This design was run with a modified .lib file in place of the original IHP SG13G2 PDK's. Gate delays, capacitances and power were changed (see the excerpt below), so these are not the results of the original IHP SG13G2. The PDK's .lef, .gds and wire RC files are unchanged.

`config.mk`:
```
export PLATFORM = ihp-sg13g2
export DESIGN_NAME = keypad_encoder
export DESIGN_NICKNAME = d
export VERILOG_FILES = /design/src/rtl/keypad_encoder.sv
export SDC_FILE = /design/constraint.sdc
export NUM_CORES = 1
export LEC_CHECK = 0
export BUFFER_PORTS_ARGS = -buffer_cell sg13g2_buf_2
export CORE_MARGIN = 25
export CORE_UTILIZATION = 30
export DETAILED_ROUTE_END_ITERATION = 10
export GPL_TIMING_DRIVEN = 0
export HOLD_SLACK_MARGIN = 0.1
export LIB_FILES = /design/modified/sg13g2_stdcell_typ_1p20V_25C.lib
export PLACE_DENSITY_LB_ADDON = 0.08
export SETUP_SLACK_MARGIN = 0.15
export SYNTH_ARGS = -nofsm -noshare
export SYNTH_HDL_FRONTEND = slang
export SYNTH_SLANG_ARGS = --single-unit
```
`constraint.sdc`:
```
create_clock -name CLK -period 3.2 [get_ports CLK]
set_clock_uncertainty 0.15 [all_clocks]
set_input_delay 0 -clock CLK [delete_from_list [all_inputs] [get_ports CLK]]
set_output_delay 0 -clock CLK [all_outputs]
set_load 0.01 [all_outputs]
```
`src/rtl/keypad_encoder.sv`:
```
// Keypad front end: synchronises and debounces 16 raw key lines and emits one
// single-cycle BPRESS per accepted press, with BUTTON holding the key index.
module keypad_encoder #(
    parameter int DEBOUNCE_CYCLES = 16,
    parameter int CNT_W           = 16
) (
    input  logic        CLK,
    input  logic        RST,
    input  logic [15:0] KEY_RAW,
    output logic [3:0]  BUTTON,
    output logic        BPRESS,
    output logic        KEY_HELD,
    output logic        MULTI_ERR
);

    typedef enum logic [2:0] {
        IDLE        = 3'd0,
        DEB_PRESS   = 3'd1,
        FIRE        = 3'd2,
        HELD        = 3'd3,
        DEB_RELEASE = 3'd4
    } state_t;

    localparam logic [CNT_W-1:0] CNT_LAST = CNT_W'(DEBOUNCE_CYCLES - 1);
    localparam logic [CNT_W-1:0] CNT_ONE  = CNT_W'(1);

    logic [15:0]      key_s1;
    logic [15:0]      key_sync;
    state_t           state;
    state_t           state_nxt;
    logic [CNT_W-1:0] cnt;
    logic [CNT_W-1:0] cnt_nxt;
    logic [3:0]       cand;
    logic [3:0]       cand_nxt;
    logic [3:0]       button_nxt;
    logic             bpress_nxt;
    logic             held_nxt;
    logic             multi_nxt;

    logic             ks_zero;
    logic             ks_onehot;
    logic             ks_multi;
    logic             ks_match;
    logic [3:0]       ks_index;
    logic [15:0]      cand_mask;

    always_ff @(posedge CLK or posedge RST) begin
        if (RST) begin
            key_s1   <= '0;
            key_sync <= '0;
        end else begin
            key_s1   <= KEY_RAW;
            key_sync <= key_s1;
        end
    end

    // A value is one-hot when clearing its lowest set bit leaves nothing behind.
    always_comb begin
        ks_zero   = (key_sync == 16'd0);
        ks_onehot = !ks_zero && ((key_sync & (key_sync - 16'd1)) == 16'd0);
        ks_multi  = !ks_zero && !ks_onehot;
        cand_mask = 16'd1 << cand;
        ks_match  = (key_sync == cand_mask);
        ks_index  = 4'd0;
        for (int i = 0; i < 16; i++) begin
            if (key_sync[i]) begin
                ks_index = 4'(i);
            end
        end
    end

    always_comb begin
        state_nxt = state;
        cnt_nxt   = cnt;
        cand_nxt  = cand;
        multi_nxt = 1'b0;

        case (state)
            IDLE: begin
                if (ks_onehot) begin
                    cand_nxt  = ks_index;
                    cnt_nxt   = '0;
                    state_nxt = DEB_PRESS;
                end else if (ks_multi) begin
                    multi_nxt = 1'b1;
                end
            end

            DEB_PRESS: begin
                if (ks_match) begin
                    if (cnt == CNT_LAST) begin
                        cnt_nxt   = '0;
                        state_nxt = FIRE;
                    end else begin
                        cnt_nxt = cnt + CNT_ONE;
                    end
                end else begin
                    cnt_nxt   = '0;
                    state_nxt = IDLE;
                end
            end

            FIRE: begin
                state_nxt = HELD;
            end

            HELD: begin
                if (ks_zero) begin
                    cnt_nxt   = '0;
                    state_nxt = DEB_RELEASE;
                end
            end

            // Any key seen while the release settles is bounce, not a new press.
            DEB_RELEASE: begin
                if (ks_zero) begin
                    if (cnt == CNT_LAST) begin
                        cnt_nxt   = '0;
                        state_nxt = IDLE;
                    end else begin
                        cnt_nxt = cnt + CNT_ONE;
                    end
                end else begin
                    state_nxt = HELD;
                end
            end

            default: begin
                cnt_nxt   = '0;
                state_nxt = IDLE;
            end
        endcase

        bpress_nxt = (state_nxt == FIRE);
        held_nxt   = (state_nxt == HELD) || (state_nxt == DEB_RELEASE);
        button_nxt = (state_nxt == FIRE) ? cand_nxt : BUTTON;
    end

    // Outputs are registered alongside the state so they line up with it.
    always_ff @(posedge CLK or posedge RST) begin
        if (RST) begin
            state     <= IDLE;
            cnt       <= '0;
            cand      <= '0;
            BUTTON    <= '0;
            BPRESS    <= 1'b0;
            KEY_HELD  <= 1'b0;
            MULTI_ERR <= 1'b0;
        end else begin
            state     <= state_nxt;
            cnt       <= cnt_nxt;
            cand      <= cand_nxt;
            BUTTON    <= button_nxt;
            BPRESS    <= bpress_nxt;
            KEY_HELD  <= held_nxt;
            MULTI_ERR <= multi_nxt;
        end
    end

endmodule

```
`ihp-sg13g2_excerpts/config.mk`:
```
# Excerpt of ihp-sg13g2/config.mk
# The design's config.mk overrides what is set with ?=.
export DONT_USE_CELLS += \
sg13g2_lgcp_1 \
sg13g2_sighold \
sg13g2_slgcp_1 \
sg13g2_dfrbp_2
export IO_PLACER_V ?= Metal2
export IO_PLACER_H ?= Metal3
export CORE_MARGIN ?= 17.5
export PLACE_DENSITY ?= 0.65
export MIN_ROUTING_LAYER    ?= Metal2
export MAX_ROUTING_LAYER    ?= Metal5
```
`ihp-sg13g2_excerpts/tech.lef`:
```
# Excerpt of ihp-sg13g2/lef/sg13g2_tech.lef
LAYER Metal2
  TYPE ROUTING ;
  DIRECTION VERTICAL ;
  PITCH 0.48 ;
  WIDTH 0.20 ;
END Metal2
LAYER Metal3
  TYPE ROUTING ;
  DIRECTION HORIZONTAL ;
  PITCH 0.42 ;
  WIDTH 0.20 ;
END Metal3
LAYER Metal4
  TYPE ROUTING ;
  DIRECTION VERTICAL ;
  PITCH 0.48 ;
  WIDTH 0.20 ;
END Metal4
LAYER Metal5
  TYPE ROUTING ;
  DIRECTION HORIZONTAL ;
  PITCH 0.42 ;
  WIDTH 0.20 ;
END Metal5
# Excerpt of ihp-sg13g2/lef/sg13g2_stdcell.lef
SITE CoreSite
  CLASS CORE ;
  SIZE 0.48 BY 3.78 ;
END CoreSite
```
`ihp-sg13g2_excerpts/setRC.tcl`:
```
# Excerpt of ihp-sg13g2/setRC.tcl
# kohm/um and pF/um, for estimates until the routed wires are extracted.
set_layer_rc -layer Metal2 -resistance 2.53519E-03 -capacitance 1.69121E-04
set_layer_rc -layer Metal3 -resistance 1.54329E-03 -capacitance 1.82832E-04
set_layer_rc -layer Metal4 -resistance 6.31424E-04 -capacitance 1.66454E-04
set_layer_rc -layer Metal5 -resistance 6.84051E-04 -capacitance 8.57431E-05
set_wire_rc -signal -resistance 2.07259E-03 -capacitance 1.73072E-04
set_wire_rc -clock -resistance 2.48603E-03 -capacitance 1.44812E-04
```
`ihp-sg13g2_excerpts/modified/cells.lib`:
```
/* modified .lib: these are not the original PDK's values */
/* An excerpt, not the whole library; the values are the modified ones that the flow read. It holds,
   for a selection of cell families, the type with the most total area after synthesis (run 1). Some
   cells of the worst setup path after layout (run 1) are included. Delay tables are given for some
   arcs of that path, cut to the rows and columns near its slews and loads. Where several tables fit
   an arc's edges, the slowest sets its delay; tables that set no delay on this path are left out.
   Further tables are examples, with their first few index points only. Everything else is left out.
   */
/* /design/modified/sg13g2_stdcell_typ_1p20V_25C.lib (modified) */
library (sg13g2_stdcell_typ_1p20V_25C) {
  delay_model : table_lookup;
  capacitive_load_unit (1,pf);
  leakage_power_unit : "1pW";
  time_unit : "1ns";
  voltage_unit : "1V";
  nom_voltage : 1.2;
  power_lut_template (POWER_7x7ds1) {
    variable_1 : input_transition_time;
    variable_2 : total_output_net_capacitance;
  }
  lu_table_template (TIMING_DELAY_7x7ds1) {
    variable_1 : input_net_transition;
    variable_2 : total_output_net_capacitance;
  }
  power_lut_template (passive_POWER_7x1ds1) {
    variable_1 : input_transition_time;
  }
  cell (sg13g2_a221oi_1) {
    area : 14.5152;
    cell_leakage_power : 123.128;
    pin (Y) {
      direction : "output";
      function : "!((A1*A2)+(B1*B2)+C1)";
      timing () {
        related_pin : "B2";
        timing_sense : negative_unate;
        timing_type : combinational;
        when : "(A1 * !A2 * B1 * !C1)";
        cell_rise (TIMING_DELAY_7x7ds1) {
          index_1 ("0.0966, 0.174, 0.3294");
          index_2 ("0.001, 0.0234, 0.039");
          values ( \
            "0.164883, 0.408484, 0.574963", \
            "0.190562, 0.440853, 0.607534", \
            "0.229971, 0.503347, 0.673087" \
          );
        }
      }
      internal_power () {
        related_pin : "C1";
        rise_power (POWER_7x7ds1) {
          index_1 ("0.0186, 0.0966, 0.174");
          index_2 ("0.001, 0.0234, 0.039");
          values ( \
            "0.00322496, 0.00349535, 0.00349625", \
            "0.00310097, 0.00328855, 0.00331848", \
            "0.00321745, 0.00329283, 0.00326698" \
          );
        }
      }
    }
    pin (A1) {
      direction : "input";
      capacitance : 0.00264023;
    }
    pin (A2) {
      direction : "input";
      capacitance : 0.0026722;
    }
    pin (B1) {
      direction : "input";
      capacitance : 0.00260283;
    }
    pin (B2) {
      direction : "input";
      capacitance : 0.00268833;
    }
    pin (C1) {
      direction : "input";
      capacitance : 0.00254175;
    }
  }
  cell (sg13g2_and2_1) {
    area : 9.072;
    cell_leakage_power : 82.566;
    pin (X) {
      direction : "output";
      function : "(A*B)";
      timing () {
        related_pin : "A";
        timing_sense : positive_unate;
        timing_type : combinational;
        cell_rise (TIMING_DELAY_7x7ds1) {
          index_1 ("0.0186, 0.0966");
          index_2 ("0.001, 0.0234, 0.039");
          values ( \
            "0.0709383, 0.144538, 0.1913", \
            "0.105381, 0.180022, 0.226703" \
          );
        }
      }
    }
    pin (A) {
      direction : "input";
      capacitance : 0.00203405;
    }
    pin (B) {
      direction : "input";
      capacitance : 0.0020289;
    }
  }
  cell (sg13g2_buf_2) {
    area : 9.072;
    pin (X) {
      direction : "output";
      function : "A";
      timing () {
        related_pin : "A";
        timing_sense : positive_unate;
        timing_type : combinational;
        cell_rise (TIMING_DELAY_7x7ds1) {
          index_1 ("0.0186, 0.0966, 0.174");
          index_2 ("0.001, 0.0468");
          values ( \
            "0.108773, 0.244832", \
            "0.181406, 0.319563", \
            "0.228402, 0.369432" \
          );
        }
      }
    }
    pin (A) {
      direction : "input";
      capacitance : 0.00225256;
    }
  }
  cell (sg13g2_buf_8) {
    area : 23.5872;
    cell_leakage_power : 526.444;
    pin (X) {
      direction : "output";
      function : "A";
    }
    pin (A) {
      direction : "input";
      capacitance : 0.00736657;
    }
  }
  cell (sg13g2_dfrbpq_1) {
    area : 48.9888;
    cell_leakage_power : 311.415;
    pin (Q) {
      direction : "output";
      function : "IQ";
    }
    pin (CLK) {
      direction : "input";
      capacitance : 0.00204956;
      internal_power () {
        rise_power (passive_POWER_7x1ds1) {
          index_1 ("0.0186, 0.0966, 0.174");
          values ( \
            "0.00684902, 0.00660951, 0.00662588" \
          );
        }
      }
    }
    pin (D) {
      direction : "input";
      capacitance : 0.00105052;
    }
    pin (RESET_B) {
      direction : "input";
      capacitance : 0.00376413;
    }
    ff (IQ,IQN) {
      clear : "RESET_B'";
      clocked_on : "CLK";
      next_state : "D";
    }
  }
  cell (sg13g2_dfrbpq_2) {
    area : 50.8032;
    pin (Q) {
      direction : "output";
      function : "IQ";
      timing () {
        related_pin : "CLK";
        timing_sense : non_unate;
        timing_type : rising_edge;
        cell_rise (TIMING_DELAY_7x7ds1) {
          index_1 ("0.0186, 0.0966");
          index_2 ("0.001, 0.0468");
          values ( \
            "0.24117, 0.344513", \
            "0.29524, 0.39857" \
          );
        }
      }
    }
    pin (CLK) {
      direction : "input";
      capacitance : 0.0020565;
    }
    pin (D) {
      direction : "input";
      capacitance : 0.00105323;
    }
    pin (RESET_B) {
      direction : "input";
      capacitance : 0.00379673;
    }
    ff (IQ,IQN) {
      clear : "RESET_B'";
      clocked_on : "CLK";
      next_state : "D";
    }
  }
  cell (sg13g2_inv_1) {
    area : 5.4432;
    cell_leakage_power : 28.3514;
    pin (Y) {
      direction : "output";
      function : "!(A)";
      timing () {
        related_pin : "A";
        timing_sense : negative_unate;
        timing_type : combinational;
        cell_rise (TIMING_DELAY_7x7ds1) {
          index_1 ("0.0186, 0.0966, 0.174");
          index_2 ("0.001, 0.0234, 0.039");
          values ( \
            "0.0341374, 0.140929, 0.212707", \
            "0.0661234, 0.211449, 0.286088", \
            "0.0821024, 0.26731, 0.350653" \
          );
        }
      }
    }
    pin (A) {
      direction : "input";
      capacitance : 0.00298215;
    }
  }
  cell (sg13g2_mux2_1) {
    area : 18.144;
    cell_leakage_power : 224.168;
    pin (X) {
      direction : "output";
      function : "(!S*A0)+(S*A1)";
      timing () {
        related_pin : "A0";
        timing_sense : positive_unate;
        timing_type : combinational;
        cell_rise (TIMING_DELAY_7x7ds1) {
          index_1 ("0.0186, 0.0966, 0.174");
          index_2 ("0.001, 0.0234");
          values ( \
            "0.115088, 0.217964", \
            "0.166823, 0.270183", \
            "0.202027, 0.306689" \
          );
        }
      }
    }
    pin (A0) {
      direction : "input";
      capacitance : 0.00230786;
    }
    pin (A1) {
      direction : "input";
      capacitance : 0.00239423;
    }
    pin (S) {
      direction : "input";
      capacitance : 0.00419176;
    }
  }
  cell (sg13g2_nand2_1) {
    area : 7.2576;
    pin (Y) {
      direction : "output";
      function : "!(A*B)";
      timing () {
        related_pin : "B";
        timing_sense : negative_unate;
        timing_type : combinational;
        cell_fall (TIMING_DELAY_7x7ds1) {
          index_1 ("0.0186, 0.0966");
          index_2 ("0.001, 0.0234");
          values ( \
            "0.0589023, 0.215334", \
            "0.100287, 0.277301" \
          );
        }
      }
    }
    pin (A) {
      direction : "input";
      capacitance : 0.00236646;
    }
    pin (B) {
      direction : "input";
      capacitance : 0.00244206;
    }
  }
  cell (sg13g2_nand2b_1) {
    area : 9.072;
    cell_leakage_power : 123.473;
    pin (Y) {
      direction : "output";
      function : "!(!A_N*B)";
    }
    pin (A_N) {
      direction : "input";
      capacitance : 0.00183859;
    }
    pin (B) {
      direction : "input";
      capacitance : 0.0024808;
    }
  }
  cell (sg13g2_nor2_1) {
    area : 7.2576;
    cell_leakage_power : 63.0219;
    pin (Y) {
      direction : "output";
      function : "!(A+B)";
      internal_power () {
        related_pin : "B";
        rise_power (POWER_7x7ds1) {
          index_1 ("0.0186, 0.0966");
          index_2 ("0.001, 0.0234");
          values ( \
            "0.00126675, 0.00150368", \
            "0.00121944, 0.00136004" \
          );
        }
      }
    }
    pin (A) {
      direction : "input";
      capacitance : 0.0022197;
    }
    pin (B) {
      direction : "input";
      capacitance : 0.00213091;
    }
  }
  cell (sg13g2_nor4_2) {
    area : 21.7728;
    pin (Y) {
      direction : "output";
      function : "!(A+B+C+D)";
      timing () {
        related_pin : "D";
        timing_sense : negative_unate;
        timing_type : combinational;
        cell_rise (TIMING_DELAY_7x7ds1) {
          index_1 ("0.174, 0.3294");
          index_2 ("0.001, 0.0468");
          values ( \
            "0.182718, 0.687463", \
            "0.226466, 0.788183" \
          );
        }
      }
    }
    pin (A) {
      direction : "input";
      capacitance : 0.00420398;
    }
    pin (B) {
      direction : "input";
      capacitance : 0.00417353;
    }
    pin (C) {
      direction : "input";
      capacitance : 0.0041406;
    }
    pin (D) {
      direction : "input";
      capacitance : 0.0040398;
    }
  }
  cell (sg13g2_o21ai_1) {
    area : 9.072;
    cell_leakage_power : 102.578;
    pin (Y) {
      direction : "output";
      function : "!((A1+A2)*B1)";
      timing () {
        related_pin : "A1";
        timing_sense : negative_unate;
        timing_type : combinational;
        cell_rise (TIMING_DELAY_7x7ds1) {
          index_1 ("0.0186, 0.0966, 0.174");
          index_2 ("0.001, 0.0234, 0.039");
          values ( \
            "0.0715204, 0.239281, 0.354153", \
            "0.102023, 0.273954, 0.389129", \
            "0.121856, 0.303629, 0.419225" \
          );
        }
      }
    }
    pin (A1) {
      direction : "input";
      capacitance : 0.00306811;
    }
    pin (A2) {
      direction : "input";
      capacitance : 0.00303995;
    }
    pin (B1) {
      direction : "input";
      capacitance : 0.00292076;
    }
  }
  cell (sg13g2_or3_1) {
    area : 12.7008;
    cell_leakage_power : 108.511;
    pin (X) {
      direction : "output";
      function : "(A+B+C)";
      timing () {
        related_pin : "A";
        timing_sense : positive_unate;
        timing_type : combinational;
        cell_rise (TIMING_DELAY_7x7ds1) {
          index_1 ("0.0966, 0.174, 0.3294");
          index_2 ("0.001, 0.0234");
          values ( \
            "0.17187, 0.282768", \
            "0.21718, 0.329857", \
            "0.283695, 0.400564" \
          );
        }
      }
    }
    pin (A) {
      direction : "input";
      capacitance : 0.00264611;
    }
    pin (B) {
      direction : "input";
      capacitance : 0.00257818;
    }
    pin (C) {
      direction : "input";
      capacitance : 0.00245114;
    }
  }
  cell (sg13g2_xnor2_1) {
    area : 14.5152;
    cell_leakage_power : 169.447;
    pin (Y) {
      direction : "output";
      function : "!(A^B)";
      timing () {
        related_pin : "A";
        timing_sense : non_unate;
        timing_type : combinational;
        cell_rise (TIMING_DELAY_7x7ds1) {
          index_1 ("0.0186, 0.0966");
          index_2 ("0.001, 0.0234, 0.039");
          values ( \
            "0.084314, 0.288943, 0.428338", \
            "0.127004, 0.338804, 0.478762" \
          );
        }
      }
    }
    pin (A) {
      direction : "input";
      capacitance : 0.00460987;
    }
    pin (B) {
      direction : "input";
      capacitance : 0.00417241;
    }
  }
}
```
Results with the modified .lib:
# Word-level counts from Yosys, hierarchy flattened

Cells that the tools add are included.

Output and inout port bits: 7
Register bits after elaboration: 62
Word-level logic and storage cells: 68
Input port bits: 18

Shift operators: 1
$add $sub $neg: 2
Mux-type cells: 33
Reductions and logical operators: 9
Bitwise logic cells: 2
Equal/unequal tests: 12

Operators with widths:

| kind                    | number |
|---|---|
| $mux W16                | 5 |
| $pmux W16 S5            | 1 |
| $mux W4                 | 16 |
| $logic_not A16 Y1       | 2 |
| $mux W3                 | 6 |
| $add A16 B1 Y16 const B | 1 |
| $and A16 B16 Y16        | 1 |
| $eq A16 B16 Y1          | 1 |
| $eq A16 B4 Y1 const B   | 1 |
| $shl A1 B4 Y16 const A  | 1 |
| $sub A16 B1 Y16 const B | 1 |
| $pmux W3 S5             | 1 |
| $eq A3 B2 Y1 const B    | 4 |
| $eq A3 B3 Y1 const B    | 2 |
| $ne A2 B2 Y1 const B    | 3 |
| $mux W1                 | 4 |
| $reduce_and A4 Y1       | 1 |
| $eq A3 B1 Y1 const B    | 1 |
| $logic_not A3 Y1        | 1 |
| $logic_and A1 B1 Y1     | 2 |
| $logic_not A1 Y1        | 2 |
| $logic_or A1 B1 Y1      | 1 |
| $not A1 Y1              | 1 |

# Depth between registers and ports, before layout

Gate-level depths: netlist (run 1).

Depth in word-level cells: 17
Mapped depth: 11
Gate-level depth less buffers: 7

# Worst setup path before layout (run 1)

No wires, ideal clock.

Path kind: reg2reg
Start: reg key_sync[6]
End: reg cnt[1]
Path buffers: 3
Stages on the path, launching flop included: 11
Setup time: 173 ps
Arrival time: 2311 ps
Setup slack: 566 ps
Path through: dfrbpq_1 buf_8 nor4_2 nand3_1 xnor2_1 nor2b_2 nand3b_1 buf_4 buf_8 a221oi_1 or3_1

Longest elaborated chain between the ends: 6
Elaborated cells between the ends (all ways): 13
Those cells by class: add/sub (1); eq/ne (4); mux (2); bitwise (1); reduce/logical (5)

RTL lines:

| item                        | line | text |
|---|---|---|
| from (decl)                 | 28   | `logic [15:0] key_sync;` |
| from (signal assigned)      | 53   | `key_sync <= key_s1;` |
| $sub A16 B1 Y16             | 60   | `ks_onehot = !ks_zero && ((key_sync & (key_sync - 16'd1)) == 16'd0);` |
| $and A16 B16 Y16            | 60   |  |
| $logic_not A16 Y1           | 60   |  |
| $logic_and A1 B1 Y1         | 60   |  |
| $ne A2 B2 Y1 (no line)      | -    |  |
| $reduce_and A4 Y1 (no line) | -    |  |
| to (signal assigned)        | 151  | `cnt <= cnt_nxt;` |
| to (decl)                   | 31   | `logic [CNT_W-1:0] cnt;` |

Several ways; a longest one is shown, not always the timed one.
A chain may end at the register's enable or synchronous reset.

# Worst setup path after layout (run 1)

Start: reg key_sync[6]
End: reg cnt[14]

The elaborated chain is that of the path after synthesis.

# The excerpt's cells in the synthesized netlist (run 1)

Instances and area:

| cell                          | number | area of all instances (um^2) |
|---|---|---|
| dfrbpq_1                      | 62     | 3037.3 |
| a221oi_1                      | 21     | 304.8 |
| nor2_1                        | 29     | 210.5 |
| or3_1                         | 16     | 203.2 |
| and2_1                        | 17     | 154.2 |
| nand2b_1                      | 17     | 154.2 |
| nand2_1                       | 20     | 145.2 |
| o21ai_1                       | 15     | 136.1 |
| mux2_1                        | 7      | 127.0 |
| buf_8                         | 5      | 117.9 |
| nor4_2                        | 4      | 87.1 |
| inv_1                         | 13     | 70.8 |
| buf_2                         | 6      | 54.4 |
| xnor2_1                       | 3      | 43.5 |
| types not in the excerpt (22) | 141    | 1445.8 |
| all cells                     | 376    | 6292.1 |

# Slew, load and delay along the final worst setup path (run 1)

With extracted wires. A load is pins plus wire; the timer also models wire resistance, so a delay can differ from the table's value at that load.

Path kind: reg2reg
Launch clock arrival: 0.5831 ns

Arc by arc:

| cell     | pins     | transitions  | input wire delay (ns) | slew at the input (ns) | output load (pF) | arc delay (ns) | output arrival (ns) |
|---|---|---|---|---|---|---|---|
| dfrbpq_2 | CLK to Q | rise to rise | 0.0000                | 0.0620                 | 0.0096           | 0.2907         | 0.8738 |
| buf_8    | A to X   | rise to rise | 0.0001                | 0.0491                 | 0.0203           | 0.1517         | 1.0257 |
| buf_16   | A to X   | rise to rise | 0.0004                | 0.0478                 | 0.0292           | 0.1467         | 1.1727 |
| buf_2    | A to X   | rise to rise | 0.0008                | 0.0434                 | 0.0099           | 0.1585         | 1.3321 |
| nand2_1  | B to Y   | rise to fall | 0.0002                | 0.0623                 | 0.0046           | 0.1095         | 1.4418 |
| nand4_1  | B to Y   | fall to rise | 0.0000                | 0.0755                 | 0.0077           | 0.1247         | 1.5665 |
| nand3_1  | C to Y   | rise to fall | 0.0002                | 0.1138                 | 0.0118           | 0.2608         | 1.8274 |
| nor4_2   | D to Y   | fall to rise | 0.0002                | 0.2613                 | 0.0075           | 0.2836         | 2.1112 |
| nand3_1  | C to Y   | rise to fall | 0.0001                | 0.2643                 | 0.0166           | 0.3816         | 2.4929 |
| buf_8    | A to X   | fall to fall | 0.0004                | 0.2939                 | 0.0544           | 0.3362         | 2.8295 |
| buf_16   | A to X   | fall to fall | 0.0004                | 0.0871                 | 0.0177           | 0.1914         | 3.0213 |
| buf_1    | A to X   | fall to fall | 0.0001                | 0.0421                 | 0.0135           | 0.1816         | 3.2030 |
| a221oi_1 | B2 to Y  | fall to rise | 0.0003                | 0.0983                 | 0.0052           | 0.2108         | 3.4142 |
| or3_1    | A to X   | rise to rise | 0.0001                | 0.1656                 | 0.0017           | 0.2160         | 3.6302 |

Arrival time: 3.6302 ns
Required time: 3.4802 ns
Setup slack: -0.1500 ns

Results with the modified .lib:
==> results of run 1 <==
flip-flops by register name, summed over array words and instances, names as in the netlist:
signal     count
BPRESS         1
BUTTON         4
KEY_HELD       1
MULTI_ERR      1
cand           4
cnt           16
key_s1        16
key_sync      16
state          3
what timing repair did:
| action | 4_1_cts | 5_1_grt |
|---|---|---|
| setup endpoints to repair | 26 | 28 |
| pin swaps | 21 | 28 |
| hold buffers | 16 | 0 |
| resized for setup | 56 | 25 |
| hold endpoints to repair | 16 | 0 |
| setup buffers | 64 | 11 |
logic make-up after synthesis:
family / share of synthesized area (%)
AND/OR/NAND/NOR: 29.0
AO/OA/AOI/OAI: 14.2
flip-flops: 48.3
buffers and inverters: 5.25
multiplexers: 2.34
XOR/XNOR: 0.923
metal layers:
metal	wire length (um)	share of wire, %
Metal2	7460	51
Metal5	2	0.014
Metal4	497	3.4
Metal3	6590	45
placed cells by master, fill, tap and decap left out, types with 4 or more instances in the layout:
cell,n
sg13g2_buf_1,75
sg13g2_dfrbpq_1,57
sg13g2_buf_2,32
sg13g2_buf_16,28
sg13g2_nor2_1,27
sg13g2_a21oi_1,25
sg13g2_a221oi_1,21
sg13g2_nand2_1,19
sg13g2_nand2b_1,17
sg13g2_or2_1,16
sg13g2_and2_1,16
sg13g2_or3_1,16
sg13g2_dlygate4sd3_1,16
sg13g2_o21ai_1,15
sg13g2_inv_1,13
sg13g2_buf_8,13
sg13g2_nor2b_1,13
sg13g2_nand4_1,10
sg13g2_nand3_1,9
sg13g2_a21o_1,8
sg13g2_nand3b_1,7
sg13g2_a22oi_1,7
sg13g2_mux2_1,7
sg13g2_nor4_2,6
sg13g2_nor3_1,6
sg13g2_a21oi_2,5
sg13g2_dfrbpq_2,5
sg13g2_nor3_2,4
sg13g2_nor2_2,4
sg13g2_and4_1,4
cell type report:
cell class              instances  share of cell area (%)
flip-flops and latches         62                    34.4
multi-input cells             280                    34.1
repair buffers                128                    16.7
clock buffers                  19                    8.68
plain buffers                  20                    5.37
inverters                      13                   0.800
power groups by stage:
stage	registers [mW]	logic [mW]	clock network, mW
2_1_floorplan	0.666	0.0252	0
3_3_place_gp	0.673	0.0386	0
3_5_place_dp	0.669	0.0423	0
4_1_cts	0.658	0.0587	0.909
5_1_grt	0.660	0.0675	0.948
6_report	0.659	0.0603	0.887
per-stage QoR:
stage          setup slack (ns)  instance area [sq um]  hold slack, ns  total power, mW  instances
2_1_floorplan             0.566                   6290          -0.104            0.691        376
3_3_place_gp             -0.301                   6510          0.0124            0.711        400
3_5_place_dp             -0.867                   6710          0.0134            0.712        428
4_1_cts                -0.00180                   8600           0.132             1.63        521
5_1_grt                  -0.348                   8850           0.113             1.68        522
6_report                 -0.150                   8850           0.137             1.61        522
path summary, 6_finish.rpt:
kind	cells past startpoint	slack [ns]	to	from
worst min-delay path	0	0.14	key_sync[11]	key_s1[11]
worst min register to register	0	0.14	key_sync[11]	key_s1[11]
max in group asynchronous	6	1.72	key_s1[9]	RST
min in group asynchronous	4	0.21	key_sync[14]	RST
worst max-delay path	13	-0.15	cnt[14]	key_sync[6]
worst max register to register	13	-0.15	cnt[14]	key_sync[6]
==> results.md, run 1 <==
Logic synthesis:
- When the netlist entered floorplanning its net count stood at 394.
- For this run, the number of Yosys warnings is 1.
- The number of synthesized register bits is 62.
- The main flop type after synthesis is sg13g2_dfrbpq_1.
- The synthesized netlist contains 36 unique library cells.
- Sequential cells were found to cover 48.3% of the synthesized design area.
- By count the netlist is led by 62 x sg13g2_dfrbpq_1, 29 x sg13g2_a21oi_1, 29 x sg13g2_nor2_1, 21 x sg13g2_a221oi_1, 20 x sg13g2_nand2_1.
- The per-instance average area after synthesis is 16.7 sq um.
- After synthesis the cells add up to 6290 sq um.
- By area the synthesized netlist is led by sg13g2_dfrbpq_1 48%, sg13g2_a221oi_1 4.8%, sg13g2_a21oi_1 4.2%, sg13g2_nor2_1 3.3%, sg13g2_or3_1 3.2%.
- The post-synthesis cell count is 376.
- Summed over all instances, the cell type with the most area after synthesis is sg13g2_dfrbpq_1.
- The dominant cell by count in the synthesized netlist is sg13g2_dfrbpq_1.
- The top-area cell type share of the netlist area is 48.3%.

Floorplanning:
- The number of standard-cell rows in the floorplan is 37.
- The core region is 20100 sq um.
- The die is 195 um wide.
- The vertical die dimension is 195 um.
- Once the floorplan was initialized, standard cells occupied 31.2% of the core.
- The flow inserted 0 tap cells.
- 25 I/O pins were placed.
- The floorplan step defined a die boundary enclosing 38000 sq um.

Power and ir drop:
- The total leakage power is 426 nW.
- The share of power burned in registers is 41.0%.
- Internal power comes to 1.31 mW.
- The clock network is responsible for 55.2% of the overall power.
- Of the total power, combinational logic draws 3.8%.
- The maximum ir drop on the vdd rail is 0.00542 V.
- Net switching is 18.4% of the power.
- The power density over the cells is 181 nW/um^2.
- The switching component of the power is 295 uW.

STA:
- Setup repair after global routing could not meet its margin everywhere.
- The final count of hold timing violations is 0.
- Dividing the final minimum period by the clock period gives 105%.
- The worst path setup slack after routing is -0.150 ns.
- After layout, the minimum clock period comes to 3.35 ns.
- The fmax is 299 MHz.
- The max-slew violation count is 0.
- The worst pin sits at a relative slew slack of 75.4%.
- At the pin with the least slew margin, the transition time is 0.616 ns.
- Setup violations remaining at the end of the flow were counted as 18.
- The max-fanout violation count is 1.
- In the final timing run, aggregate negative setup slack is -1.36 ns.

Routing:
- The detailed router placed 3275 vias in this run.
- Once detail routing completed, the nets flagged for antenna violations numbered 0.
- For this block, the initial DRC count from the detailed router was 153.
- After detailed routing, the average wire length per cell comes to 27.9 um.
- The pre-antenna-repair detailed-routing pass consisted of 4 iterations.
- After detailed routing, the number of vias per cell comes to 6.27.
- The total wirelength of the detailed-routed design is 14500 um.
- The post-detailed-route DRC marker count is 0.

Critical path:
- Traced cell by cell, the critical path runs through buf_8 -> buf_16 -> buf_2 -> nand2_1 -> nand4_1 -> nand3_1 -> nor4_2 -> nand3_1 -> buf_8 -> buf_16 -> buf_1 -> a221oi_1 -> or3_1.
- The required time of the critical path is 3.48 ns.
- The endpoint kind of the worst setup timing path is a register.
- Grouping stages by cell kind, the critical path spends the most delay in simple AND/OR/NAND/NOR gates.
- The critical path is of the reg2reg type.
- Data arrives at the worst endpoint at 3.63 ns.
- Of all nets on the critical path, the largest fanout is 5.
- The critical path launch point type is a register.
- The number of buffer and inverter stages on the critical path is 6.
- The cell with the largest stage delay on the worst path is sg13g2_nand3_1.
- The largest stage delay on the critical path is 0.38 ns.

Placed design:
- The detailed placer's ending HPWL is 9930 um.
- The final RePlAce weighted congestion is 0.480.
- The count of buffers from port buffering is 24.

Global route:
- In the global route stage, Metal3 resource usage came out at 8.51%.
- The global-route track usage on Metal4 is 0.0686%.
- Global routing used 13.1% of the available Metal2 tracks.
- The global-route wire length before repair is 23200 um.
- The initial antenna violation count came to 0.
- The number of global-route vias before repair is 3383.
- The total overflow left after global routing is 0.
- The global routing's busiest layer is Metal2.
- The maximum number of pins on one net before global-route repair is 17.
- In the global route stage, overall resource usage came out at 5.30%.

Clock tree:
- In this run the number of H-tree levels came out at 4.
- The buffer depth of the longest clock path is 2.
- TritonCTS built the clock tree.
- Counting every sink on the clock net gives 62.
- The cell sitting at the root of the clock tree is a sg13g2_buf_8.
- TritonCTS created 17 clock buffers.
- Clock-pin slew was measured on the worst setup and hold paths at 0.06 ns.
- Clock latency on the worst-skew pair, taken at its later pin, is 0.59 ns.

Finish:
- The number of nets in the layout is 540.
- The fraction of layout cells with a size suffix above 1 is 20.5%.
- After filler insertion, the fill cell instance count of the layout stands at 1202.
- The area occupied by registers is 3050 sq um.
- The repair_antennas step left the layout with diodes totalling 0.
- The share of the core filled with cells is 43.9%.
- The area growth from synthesis to final layout is 40.6%.
- In the final layout, the multi-input gates occupy 3010 sq um.

Run status:
- The final reports fail on fanout limit, setup timing.
- The flow ran to the end, but the final reports show violations.

Run:
- The tool flagged a number of max-cap violations equal to 0.

Min path:
- The type of the worst min-delay path is reg2reg.
(Power assumes the default switching activity.)
==> inputs of run 2 (changes only) <==
- CORE_MARGIN: 25 -> unset
- SETUP_SLACK_MARGIN: 0.15 -> unset
Results with the modified .lib:
==> results.md, run 2 (synthesis gave the netlist of run 1 again) <==
Run status:
- The run finished, with violations left.
- The final reports fail on fanout limit, setup timing.

Critical path:
- The cell depth of the worst flop-to-flop path is 12.
- The critical path launch point type is a register.
- The endpoint kind of the worst setup timing path is a register.
- The critical path ends at cnt[12].
- The critical path in this run is classified as reg2reg.
- The flop-to-flop setup slack is -0.02 ns.
- In this run the worst path has a maximum fanout of 8.
- The start of the worst register-to-register path is cand[3].
- Data on the critical path arrives at its endpoint at 3.50 ns.
- On the worst path, the slowest cell contributes a delay of 0.33 ns.
- Traced cell by cell, the critical path runs through buf_8 -> buf_8 -> nor2b_1 -> a22oi_1 -> a221oi_1 -> nor4_2 -> nand3_1 -> buf_8 -> buf_16 -> buf_2 -> a221oi_1 -> or3_1.
- The required time of the critical path is 3.47 ns.
- Among all stages on the critical path, the largest delay is contributed by sg13g2_dfrbpq_2.
- The beginning of the critical path is cand[3].
- The cell that appears most often on the critical path is sg13g2_buf_8.
- The reg-to-reg critical path endpoint is cnt[12].

Routing:
- In the routed layout, each cell is associated on average with a via count of 6.31.
- In this run, the number of DRC markers left after iteration 0 of detailed routing was 138.
- Dividing the detail-routed wire length by the instance count gives 27.4 um.
- For this run, design rule violations remaining after detail routing come to 0.
- The total wirelength of the detailed-routed design is 13800 um.
- The first-pass iteration count of the detailed router is 4.
- The count of vias placed by the detailed router is 3192.
- The detail route stage leaves a number of antenna-violating nets equal to 0.

Floorplanning:
- The floorplan step defined a die boundary enclosing 32300 sq um.
- The number of standard-cell rows in the floorplan is 37.
- 25 I/O pins were placed.
- The well tap count is 0.
- The width of the chip is 180 um.
- The core region is 20200 sq um.
- The initial core utilization is 31.1%.
- The floorplan step set the die height to 180 um.

STA:
- Timing would allow up to 310 MHz.
- Dividing the final minimum period by the clock period gives 101%.
- The total setup violations reported at the end of the flow is 1.
- The final count of hold timing violations was 0.
- After layout, the worst setup slack is -0.0239 ns.
- For the pin with the worst max-slew slack, the measured transition is 0.597 ns.
- The max-fanout violation count is 1.
- In this run the tightest slew margin relative to its limit is 76.2%.
- Setup repair after global routing could not meet its margin everywhere.
- The worst path in the final design needs a cycle of 3.22 ns, including I/O delays and setup.
- The max-slew violation count is 0.

Power and ir drop:
- In this run the power density over the cells is 185 nW/um^2.
- Summed over all cells, the static leakage comes to 434 nW.
- The fraction of power spent switching nets is 18.0%.
- The internal power is 1.31 mW.
- The part of the power in the clock network is 55.1%.
- The maximum ir drop on the vdd rail is 0.00760 V.
- The share of power burned in registers is 41.3%.
- Of the total power, combinational logic draws 3.6%.
- The switching component of the power is 287 uW.

Finish:
- Cells fill 42.6% of the core in the end.
- The final cell count without fillers is 506.
- The largest registers in the layout are cnt: 16 flops, key_s1: 16 flops, key_sync: 16 flops.
- The fraction of layout cells with a size suffix above 1 is 20.4%.
- 0 antenna diodes ended up in the layout.
- The area growth from synthesis to layout is 36.9%.
- Leaving out fill and tap cells, the most frequent cell in the layout is sg13g2_buf_1.
- The library cells used most frequently in the layout, excluding fill and tap cells, are 62 x sg13g2_buf_1, 54 x sg13g2_dfrbpq_1, 30 x sg13g2_buf_2.
- The finished cells cover 8610 sq um.
- The number of nets in the layout is 524.

Clock tree:
- The H-tree generated during clock tree synthesis spans 4 levels.
- At the later pin of the worst-skew pair, clock insertion delay measures 0.59 ns.
- The number of sinks driven by the clock tree is 62.
- The clock transition at the register clock pins on the worst setup and hold paths after CTS is 0.06 ns.
- Counting the buffers created by CTS gives 17.
- The buffer depth of the longest clock path is 2.
- TritonCTS built the clock tree.
- Clock tree synthesis selected as its root buffer the cell sg13g2_buf_8.

Placed design:
- The post-placement setup slack is -0.904 ns.
- The detailed placer's ending HPWL is 9830 um.
- Once placement completed, the tool counted placed cells totaling 427.
- The count of buffers from port buffering is 24.
- Routability-driven placement finished with a final weighted congestion of 0.469.
- Once placement finished, the instance area stood at 6710 sq um.

Global route:
- The initial antenna violation count is 0.
- The number of global-route vias before repair is 3376.
- Entering global routing, the biggest net connects 17 pins.
- The first global-routing pass estimated 22000 um of wire.
- The total grt overflow is 0.
- The global-route usage over all layers is 6.12%.

Min path:
- The type of the worst min-delay path is in2async.

Run:
- The tool flagged a number of max-cap violations equal to 0.
==> run 2: changes by cell type in the layout (fill, tap and decap cells not counted) <==
cell / delta
sg13g2_buf_1: -13
sg13g2_buf_16: -4
sg13g2_buf_8: +4
sg13g2_a21oi_1: +3
sg13g2_a21oi_2: -3
sg13g2_dfrbpq_1: -3
sg13g2_dfrbpq_2: +3
sg13g2_buf_2: -2
sg13g2_buf_4: -1
sg13g2_nor3_1: +1
sg13g2_nor3_2: -1
==> run 2: how the worst min path moves through the flow <==
stage	startpoint	to	slack [ns]	cells after the start
floorplan	KEY_RAW[0]	key_s1[0]	-0.10	0
global placement	KEY_RAW[0]	key_s1[0]	0.01	1
detailed placement	KEY_RAW[14]	key_s1[14]	0.01	1
CTS	KEY_RAW[12]	key_s1[12]	0.13	2
global route	KEY_RAW[10]	key_s1[10]	0.12	2
finish	RST	cnt[6]	0.07	3
==> run 2: critical path: cells and delay by family, from the launching register on <==
family                 cells  cell delay (ns)
AO/OA/AOI/OAI              3             0.59
flip-flops                 1             0.33
AND/OR/NAND/NOR            4             0.98
buffers and inverters      5             1.00
==> run 2: metal layers <==
layer   track usage, %  share of wire, %  routed length (um)  vias up
Metal1               -                 -                   -     1668
Metal2            14.5                51                7010     1464
Metal3            10.3                47                6450       60
Metal4          0.0559               2.8                 394        0
Metal5               0                 0                   0        -
==> run 2: layout make-up <==
class | instances | area [sq um]
Buffer | 17 | 356
Inverter | 13 | 70.8
Timing Repair Buffer | 115 | 1380
Multi-Input combinational cell | 280 | 2990
Fill cell | 1216 | 11600
Sequential cell | 62 | 3050
Clock buffer | 19 | 767
==> run 2: timing repair <==
action                                 4_1_cts  5_1_grt
setup endpoints to repair                   21       28
setup buffers                               38       16
hold buffers                                16        0
endpoints found under the hold margin       16        0
resized for setup                           40       37
pin swaps                                   15       24
==> run 2: through the flow <==
step           power [mW]  hold WS [ns]  TNS, ns
4_1_cts              1.62         0.125  -0.0252
3_5_place_dp        0.712        0.0131   -12.35
3_3_place_gp        0.711        0.0122    -3.20
5_1_grt              1.66         0.122    -3.83
2_1_floorplan       0.691        -0.104        0
6_report             1.60        0.0701  -0.0239
==> run 2: power groups by stage <==
stage	combinational, mW	clock, mW	sequential [mW]
2_1_floorplan	0.0252	0	0.666
3_3_place_gp	0.0386	0	0.673
3_5_place_dp	0.0425	0	0.669
4_1_cts	0.0570	0.903	0.658
5_1_grt	0.0652	0.938	0.661
6_report	0.0575	0.880	0.659
==> inputs of run 3 (changes only) <==
- CORE_MARGIN: unset -> 20
- CORE_UTILIZATION: 30 -> 40
Results with the modified .lib:
==> results.md, run 3 (synthesis gave the netlist of run 1 again) <==
Run:
- Max-cap violations in this run came to 0.

Finish:
- Cells with a size suffix above 1 make up 19.6% of the layout.
- The area growth from synthesis to final layout is 36.2%.
- The count of antenna diodes in the layout is 0.
- The multi-input combinational cells in the finished layout cover a total of 2980 sq um.
- Leaving out fill and tap cells, the most frequent cells in the layout are 68 x sg13g2_buf_1, 53 x sg13g2_dfrbpq_1, 33 x sg13g2_dlygate4sd3_1.
- The filler cell count in the final layout is 788.
- Registers take 3050 sq um.
- The post-layout instance area is 8570 sq um.
- The commonest non-fill, non-tap cell in the layout is sg13g2_buf_1.
- The largest registers in the layout are cnt: 16 flops, key_s1: 16 flops, key_sync: 16 flops.
- The number of nets in the layout is 548.
- The final cell count without fillers is 530.

Critical path:
- The beginning of the critical path is key_sync[11].
- Along the worst path, the maximum fanout reaches 8.
- The critical path launch point type is a register.
- The slowest stage of the critical path belongs to the cell sg13g2_nor4_2.
- Together, buffers and inverters on the worst path number 3.
- The largest stage delay on the critical path is 0.39 ns.
- The start of the worst register-to-register path is key_sync[11].
- Traced cell by cell, the critical path runs through nor4_2 -> nand3_1 -> xnor2_1 -> nor2b_2 -> nand3b_1 -> buf_8 -> buf_1 -> buf_2 -> a221oi_1 -> or3_1.
- The type of the setup path with the least slack is reg2reg.
- STA classifies the critical path endpoint as a register.
- For the worst setup path, the data arrival time is 3.50 ns.
- For the worst setup path, the data required time is 3.55 ns.
- The cell family contributing the most delay on the critical path is simple AND/OR/NAND/NOR gates.

Clock tree:
- CTS placed an instance of sg13g2_buf_4 at the clock tree root.
- TritonCTS built the clock tree.
- The level count of the clock H-tree is 4.
- The number of sinks driven by the clock tree is 62.
- After clock tree synthesis, the clock-pin slew on the worst setup and hold paths is 0.07 ns.
- The clock latency at the later pin of the worst-skew pair is 0.67 ns.
- The buffer depth of the longest clock path is 2.
- The CTS buffer count is 17.

Power and ir drop:
- The overall power of the completed layout is 1.23 mW.
- The power density over the cells is 144 nW/um^2.
- Across the VDD grid, the largest voltage drop is 0.00275 V.
- The total leakage power is 273 nW.

Routing:
- The post-detailed-route DRC marker count is 0.
- After detailed routing, the average wire length per cell comes to 25.4 um.
- The DRC violation total after the first TritonRoute iteration is 194.
- The first detailed-routing pass ran for 4 iterations.
- The antenna violation net count after detailed routing is 0.
- The count of vias placed by the detailed router is 3337.
- The total wirelength of the detailed-routed design is 13400 um.
- In the routed layout, each cell is associated on average with a via count of 6.30.

Global route:
- The global-route wire length before repair is 21300 um.
- The initial antenna violation count is 0.
- The total grt overflow is 0.
- The number of global-route vias before repair was 3338.
- Entering global routing, the biggest net connects 17 pins.
- The global-route usage over all layers is 6.85%.

Floorplanning:
- The floorplan step defined a die boundary enclosing 27400 sq um.
- The die is 165 um wide.
- In this run the standard cell core region covers 15100 sq um.
- The vertical die dimension is 165 um.
- The top-level port count is 25.
- Once the floorplan was initialized, standard cells occupied 41.7% of the core.
- During tapcell insertion the tool placed 0 well taps.
- The number of standard-cell rows in the floorplan is 32.

Placed design:
- Before CTS, the worst setup slack after placement is -0.773 ns.
- The count of buffers from port buffering is 24.
- The final RePlAce weighted congestion is 0.506.
- The HPWL after detailed placement is 8940 um.
- After detailed placement, the design holds a cell count of 428.
- The post-detailed-placement cell area is 6710 sq um.

STA:
- The shortest period the worst path allows is 3.15 ns.
- The final count of hold timing violations is 0.
- At the pin with the least slew margin, the transition time is 0.515 ns.
- The ratio of final minimum period to clock period is 98.4%.
- The worst path setup slack after routing is 0.0516 ns.
- Setup repair after global routing could not meet its margin everywhere.
- On the final layout, the worst hold slack is 0.141 ns.
- Setup violations remaining at the end of the flow were counted as 0.
- Headroom to the max-slew limit came out at 79.5%.
- The max-slew violation count was 0.
- The fmax is 318 MHz.
- The max-fanout violation count is 1.

Run status:
- The final reports fail on fanout limit.
- The flow ran to the end, but the final reports show violations.

Min path:
- The worst hold path startpoint is key_s1[1].
- The type of the worst min-delay path is reg2reg.
[run 3: worst paths after layout]
path,to,slack (ns),cells past startpoint
min in group asynchronous,cand[3],0.62,4
worst min-delay path,key_sync[1],0.14,0
worst max register to register,cnt[10],0.05,10
max in group asynchronous,key_sync[5],0.97,7
worst max-delay path,cnt[10],0.05,10
worst min register to register,key_sync[1],0.14,0
[run 3: layer usage]
metal   track usage (%)  vias up  wire length, um
Metal3             11.2       90             6080
Metal5                0        -                0
Metal2             16.7     1537             6920
Metal4            0.135        2              435
Metal1                -     1708                -
[run 3: area by class of cell]
class                      count  share of cell area (%)
sequential                    62                    35.6
timing repair buffer         138                    19.3
buffer                        18                    4.68
inverter                      13                   0.826
multi-input combinational    280                    34.8
clock buffer                  19                    4.79
[run 3: repair_timing]
action,CTS,global route
gates resized for setup,32,47
gates cloned,0,0
setup buffers,44,18
hold buffers,33,0
setup endpoints to repair,21,26
pin swaps,11,22
endpoints found under the hold margin,18,0
[run 3: stage by stage]
step                util (%)  TNS [ns]
floorplan                  -         0
global placement        43.1     -2.79
detailed placement      44.5    -10.70
CTS                     53.6         0
global route            56.8     -1.03
finish                  56.8         0
[run 3: where the power goes]
group | total [mW] | switching [mW] | internal (mW)
Sequential | 0.657 | 0.0113 | 0.646
Combinational | 0.0642 | 0.0279 | 0.0363
Clock | 0.512 | 0.188 | 0.324
[run 3: worst reg2reg max path, delay by kind of cell, from the launching register on]
kind	cells	stage delay, ns
xor gates and xnor gates	1	0.28
AOI/OAI and AO/OA	1	0.21
and+or+nand+nor	5	1.33
buffers and inverters	3	0.63
DFF	1	0.38
